--- config.mk ---
export PLATFORM = ihp-sg13g2
export DESIGN_NAME = pingpong_bank_scheduler
export DESIGN_NICKNAME = d
export VERILOG_FILES = /design/src/rtl/camera_pkg.sv /design/src/rtl/pingpong_bank_scheduler_sync.sv /design/src/rtl/pingpong_bank_scheduler.sv
export SDC_FILE = /design/constraint.sdc
export NUM_CORES = 1
export LEC_CHECK = 0
export BUFFER_PORTS_ARGS = -buffer_cell sg13g2_buf_2
export CAP_MARGIN = 20
export CORE_AREA = 20 20 83 86
export DETAILED_ROUTE_END_ITERATION = 6
export DIE_AREA = 0 0 103 106
export HOLD_SLACK_MARGIN = 0.05
export MAX_ROUTING_LAYER = Metal4
export PLACE_DENSITY = 0.76
export REMOVE_ABC_BUFFERS = 1
export SLEW_MARGIN = 40
export SYNTH_ARGS = -nofsm -noshare
export SYNTH_HDL_FRONTEND = slang
export SYNTH_SLANG_ARGS = --single-unit
export TNS_END_PERCENT = 100
--- constraint.sdc ---
create_clock -name clk -period 1 [get_ports clk]
set_input_delay 0.15 -clock clk [delete_from_list [all_inputs] [get_ports clk]]
set_output_delay 0.15 -clock clk [all_outputs]
set_load 0.05 [all_outputs]
--- src/rtl/camera_pkg.sv ---
// Shared types and defaults for the camera frame-buffer scheduling blocks.
// Optional reader watchdog is enabled with FRAME_TIMEOUT_EN.
package camera_pkg;

   typedef enum logic [1:0] {
      IDLE,
      READY,
      READING
   } sched_state_t;

   typedef logic bank_t;

   localparam int SEQ_W_DEF          = 8;
   localparam int DROP_W_DEF         = 8;
   localparam int TIMEOUT_CYCLES_DEF = 4_800_000;
   localparam int TMO_W_DEF          = 23;

endpackage

--- src/rtl/pingpong_bank_scheduler_sync.sv ---
// Toggle-to-pulse crossing: 2-FF synchronizer plus an edge flop.
// Each edge of tog_i gives one frame_evt_o cycle on clk_i.
module toggle_sync_pulse (
   input  logic clk_i,
   input  logic rst_ni,
   input  logic tog_i,
   output logic frame_evt_o
);

   logic s1_q;
   logic s2_q;
   logic s3_q;

   always_ff @(posedge clk_i or negedge rst_ni) begin
      if (!rst_ni) begin
         s1_q <= 1'b0;
         s2_q <= 1'b0;
         s3_q <= 1'b0;
      end else begin
         s1_q <= tog_i;
         s2_q <= s1_q;
         s3_q <= s2_q;
      end
   end

   assign frame_evt_o = s2_q ^ s3_q;

endmodule

--- src/rtl/pingpong_bank_scheduler.sv ---
// Two-bank frame buffer scheduler between camera writer and MCU reader.
// Define FRAME_TIMEOUT_EN to add the reader watchdog (rd_timeout).
module pingpong_bank_scheduler
   import camera_pkg::*;
#(
   parameter int SEQ_W          = SEQ_W_DEF,
   parameter int DROP_W         = DROP_W_DEF,
   parameter int TIMEOUT_CYCLES = TIMEOUT_CYCLES_DEF,
   parameter int TMO_W          = TMO_W_DEF
) (
   input  logic              clk,
   input  logic              nreset,
   input  logic              cam_frame_toggle,
   input  logic              rd_req,
   input  logic              rd_done,
   output logic              wr_bank,
   output logic              rd_bank,
   output logic              buffer_ready,
   output logic              reading,
   output logic [SEQ_W-1:0]  frame_seq,
   output logic [DROP_W-1:0] drop_count,
   output logic              rd_timeout
);

   if (2 ** TMO_W <= TIMEOUT_CYCLES) begin : g_bad_tmo_w
      $error("TMO_W too narrow for TIMEOUT_CYCLES");
   end

   sched_state_t      state_q, state_d;
   bank_t             wr_q, wr_d;
   logic [SEQ_W-1:0]  seq_q, seq_d;
   logic [DROP_W-1:0] drop_q, drop_d;
   logic              br_q, rdg_q;
   logic              frame_evt;
   logic              tmo_exp;
   logic              swap;
   logic              drop;
   logic              rd_end;

   toggle_sync_pulse u_sync (
      .clk_i       (clk),
      .rst_ni      (nreset),
      .tog_i       (cam_frame_toggle),
      .frame_evt_o (frame_evt)
   );

`ifdef FRAME_TIMEOUT_EN
   localparam logic [TMO_W-1:0] TMO_LAST = TMO_W'(TIMEOUT_CYCLES - 1);

   logic [TMO_W-1:0] tmo_q, tmo_d;
   logic             tmo_pulse_q;

   // Held at zero outside READING so the first READING cycle counts from 0.
   always_comb begin
      tmo_d = '0;
      if (state_q == READING) tmo_d = tmo_q + 1'b1;
   end

   assign tmo_exp = (state_q == READING) && (tmo_q == TMO_LAST) && !rd_done;

   always_ff @(posedge clk or negedge nreset) begin
      if (!nreset) begin
         tmo_q       <= '0;
         tmo_pulse_q <= 1'b0;
      end else begin
         tmo_q       <= tmo_d;
         tmo_pulse_q <= tmo_exp;
      end
   end

   assign rd_timeout = tmo_pulse_q;
`else
   assign tmo_exp    = 1'b0;
   assign rd_timeout = 1'b0;
`endif

   assign rd_end = rd_done | tmo_exp;

   always_comb begin
      state_d = state_q;
      wr_d    = wr_q;
      seq_d   = seq_q;
      drop_d  = drop_q;
      swap    = 1'b0;
      drop    = 1'b0;
      unique case (state_q)
         IDLE: begin
            if (frame_evt) begin
               swap    = 1'b1;
               state_d = READY;
            end
         end
         READY: begin
            if (frame_evt) begin
               swap = 1'b1;
               drop = 1'b1;
            end
            if (rd_req) state_d = READING;
         end
         READING: begin
            if (rd_end) begin
               swap    = frame_evt;
               state_d = frame_evt ? READY : IDLE;
            end else if (frame_evt) begin
               drop = 1'b1;
            end
         end
         default: state_d = IDLE;
      endcase
      if (swap) begin
         wr_d  = ~wr_q;
         seq_d = seq_q + 1'b1;
      end
      if (drop && (drop_q != {DROP_W{1'b1}})) drop_d = drop_q + 1'b1;
   end

   always_ff @(posedge clk or negedge nreset) begin
      if (!nreset) begin
         state_q <= IDLE;
         wr_q    <= 1'b0;
         seq_q   <= '0;
         drop_q  <= '0;
         br_q    <= 1'b0;
         rdg_q   <= 1'b0;
      end else begin
         state_q <= state_d;
         wr_q    <= wr_d;
         seq_q   <= seq_d;
         drop_q  <= drop_d;
         br_q    <= (state_d == READY);
         rdg_q   <= (state_d == READING);
      end
   end

   assign wr_bank      = wr_q;
   assign rd_bank      = ~wr_q;
   assign buffer_ready = br_q;
   assign reading      = rdg_q;
   assign frame_seq    = seq_q;
   assign drop_count   = drop_q;

endmodule

==> summary.md <==
| Metric | Value |
|---|---|
| Leakage | `roughly 110 nW` |
| Pins over their fanout limit | `0` |
| Crit path launch type | `flop` |
| Worst r2r path cells | `4` |
| DRT Wirelength | `3211 um` |
| I/O Buffers | `24` |
| Core Area | `between 0.003 and 0.004 mm^2` |
| Switching portion of total power | `between 30% and 40%` |
| Crit path buffers/inverters | `1` |
| DRT Pass-1 Iters | `4` |
| CTS root buf | `buf_2` |
| Power share of the sequential group | `about 52%` |
| Setup WS post-layout | `slightly below 50 ps` |
| Worst Path Max Fanout | `5` |
| Status | `finished, final reports clean` |
| RSZ-0062 raised after global routing | `true` |
| P_sw | `~1.3 mW` |
| Die Area | `about 0.011 mm^2` |
| Die Width | `approximately 100 um` |
| Pint | `between 2 and 2.5 mW` |
| Wirelength per Cell | `~24 um` |
| Metal2 Wirelength | `approximately 1700 um` |
| Worst setup EP type | `flop` |
| Placed cells | `115` |
| Area taken by multi-input logic gates | `665.9 um^2` |
| Gate power share | `about 40%` |
| Drt via density | `about 5.6` |
| Total global routing overflow | `0` |
| Tapcells | `0` |
| Synthesized cell area | `~0.0018 mm^2` |
| Die height | `~110 um` |
| Post-DP Area | `0.002048 mm^2` |
| Hpwl dp | `2344 um` |
| Pre-CTS WS | `~22 ps` |
| Gpl congestion | `around 0.65` |
| CTS Buffer Depth | `2` |
| Hold path cells | `2` |
| I/O pins | `26` |
| HP Class | `primary input to flop` |
| Slowest cell on crit path | `dfrbpq_1` |
| P per Cell Area | `1600 mW/mm^2` |
| Slew HR | `between 90 and 100%` |
| Largest net degree at the start of global routing | `9` |
| Clock share of power | `roughly 8.3%` |
| Most common cell after layout, fill and taps aside | `buf_2` |
| Syn. warnings | `1` |
| Via count | `between 700 and 800` |
| Final Setup Violations | `0` |
| Max-slew violation count | `0` |
| Crit path DAT | `1030 ps` |
| Period minus WS final | `between 900 and 1000 ps` |
| Top cells by area, synth | `dfrbpq_1, xnor2_1, nand4_1` |
| # diodes | `0` |
| Initial Utilization | `a little under half` |
| CTS clk-pin slew, worst paths | `approximately 80 ps` |
| Metal3 Routed Length | `~1400 um` |
| Area of all placed cells without fillers | `around 0.0022 mm^2` |
| Worst path top cell family by delay | `simple AND/OR/NAND/NOR gates` |
| Layout area overhead | `23.78%` |
| Register area | `between 0.001 and 0.0015 mm^2` |
| Setup TNS | `0 ps` |
| Initial DRC Count | `between 40 and 50` |
| Clk sinks | `22` |
| Clock Latency Late Sink | `approximately 200 ps` |
| R2r startpoint | `drop_count[0]` |
| DR WL Metal4 | `~70 um` |
| Post-synth top area cell | `dfrbpq_1` |
| Final Cycle Share | `a little over nine tenths` |
| Cell Count, Final, Fillers Out | `roughly 130` |
| Part of the Yosys area used for sequential elements | `60.37%` |
| WHS | `119.9 ps` |
| Cell variety after synth | `27` |
| Core Rows | `16` |
| CTS tree | `done` |
| Hold endpoint | `buffer_ready` |
| Skew final | `about 13 ps` |
| Post-synthesis cell count | `85` |
| Max incr delay on CP | `~240 ps` |
| H-Tree Depth | `2` |
| DRC errors left | `0` |
| Initial antenna violation count | `0` |
| FILL cells | `roughly 220` |
| Peak VDD IR | `about 8200 uV` |
| First-pass GRT wire length | `slightly below 5000 um` |
| Tightest Pin Transition | `222.3 ps` |
| Hold Startpoint | `rd_req` |
| Top routing layer in use | `Metal4` |
| Nets@finish | `137` |
| GRT Overall Usage | `under 10%` |
| FF-to-FF End | `drop_count[6]` |
| Yosys reg bits | `22` |
| Worst setup path class | `flop to flop` |
| Avg Inst Size Synth | `roughly 21 um^2` |
| Final Hold Viols | `0` |
| Critical Path, Cell by Cell | `nand3_1 > buf_1 > nor4_2 > mux2_1` |
| Number of buffers created by CTS | `5` |
| FMAX | `1.051 GHz` |
| Most frequent cells in the layout | `buf_2, dfrbpq_1, buf_1` |
| DRT antenna net count | `0` |
| Yosys top cell area share | `60.37%` |
| R2R setup slack | `between 40 and 50 ps` |
| Ratio of cells with drive above 1 in the final layout | `30.30%` |
| Required time worst endpoint | `about 1100 ps` |
| Max cap viols | `0` |
| Vias in the first global route | `~770` |
[power by group through the flow]
stage	Combinational, mW	Sequential, mW	Clock, mW
floorplan	0.425	2.33	0
global placement	1.31	1.83	0
detailed placement	1.33	1.85	0
CTS	1.34	1.83	0.302
global route	1.50	1.87	0.333
finish	1.40	1.84	0.294
[area by class of cell]
type,count,area share [%]
clock buffers,5,2.053
tie cells,1,0.3284
clock inverters,2,0.4926
multi-input cells,56,30.13
inverters,5,1.232
repair buffers,41,16.75
flip-flops and latches,22,49.01
[cells by family after synthesis]
logic type | count (synthesis) | share of synthesized area (%)
flip-flops | 22 | 60.37
AO/OA/AOI/OAI | 9 | 5.281
XOR/XNOR | 13 | 10.57
other | 1 | 0.4065
multiplexers | 3 | 3.151
AND/OR/NAND/NOR | 31 | 18.29
buffers and inverters | 6 | 1.931
[how the worst max path moves through the flow]
| stage | startpoint | end | slack [ps] | cells past startpoint |
|---|---|---|---|---|
| after floorplan | reading | drop_count[6] | -90 | 4 |
| after global placement | rd_done | drop_count[6] | 30 | 5 |
| after detailed placement | rd_done | drop_count[6] | 20 | 5 |
| after CTS | reading | drop_count[3] | 10 | 5 |
| after global routing | reading | drop_count[4] | -20 | 4 |
| final | drop_count[0] | drop_count[6] | 50 | 4 |
[metrics by stage]
stage	total power [mW]	util, %
4_1_cts	3.468	56.20
6_report	3.535	58.56
5_1_grt	3.701	58.56
3_3_place_gp	3.138	54.28
3_5_place_dp	3.178	54.28
2_1_floorplan	2.754	-
[registers in the layout (all words and copies together) (netlist names)]
register,cells
buffer_ready,1
drop_count,8
frame_seq,8
reading,1
u_sync.s1_q,1
u_sync.s2_q,1
u_sync.s3_q,1
wr_bank,1
[per-layer routing]
metal / up-vias / track usage, %
Metal5: - / -
Metal4: 0 / 0
Metal3: 13 / 6.912
Metal2: 323 / 10.94
Metal1: 405 / -
[Yosys cell counts]
| master | number |
|---|---|
| nor3_1 | 2 |
| nor2b_1 | 1 |
| tielo | 1 |
| o21ai_1 | 4 |
| a21o_1 | 1 |
| inv_1 | 5 |
| nand4_1 | 6 |
| and3_1 | 2 |
| and4_1 | 1 |
| nor4_1 | 1 |
| nand2b_1 | 3 |
| dfrbpq_1 | 22 |
| a21oi_1 | 1 |
| mux2_2 | 1 |
| nor4_2 | 1 |
| a21oi_2 | 1 |
| nand3b_1 | 2 |
| nand3_1 | 6 |
| nand2_1 | 2 |
| xor2_1 | 3 |
| xnor2_1 | 10 |
| mux2_1 | 2 |
| a22oi_1 | 2 |
| buf_1 | 1 |
| and2_1 | 2 |
| nand2b_2 | 1 |
| nor2_1 | 1 |
[timing repair]
item | in CTS | in global routing
hold endpoints to repair | 1 | 0
setup buffers | 0 | 9
hold buffers | 1 | 0
endpoints found under the setup margin | 0 | 13
resized for setup | 0 | 5
Note: power is estimated with default switching activity, not from simulation.
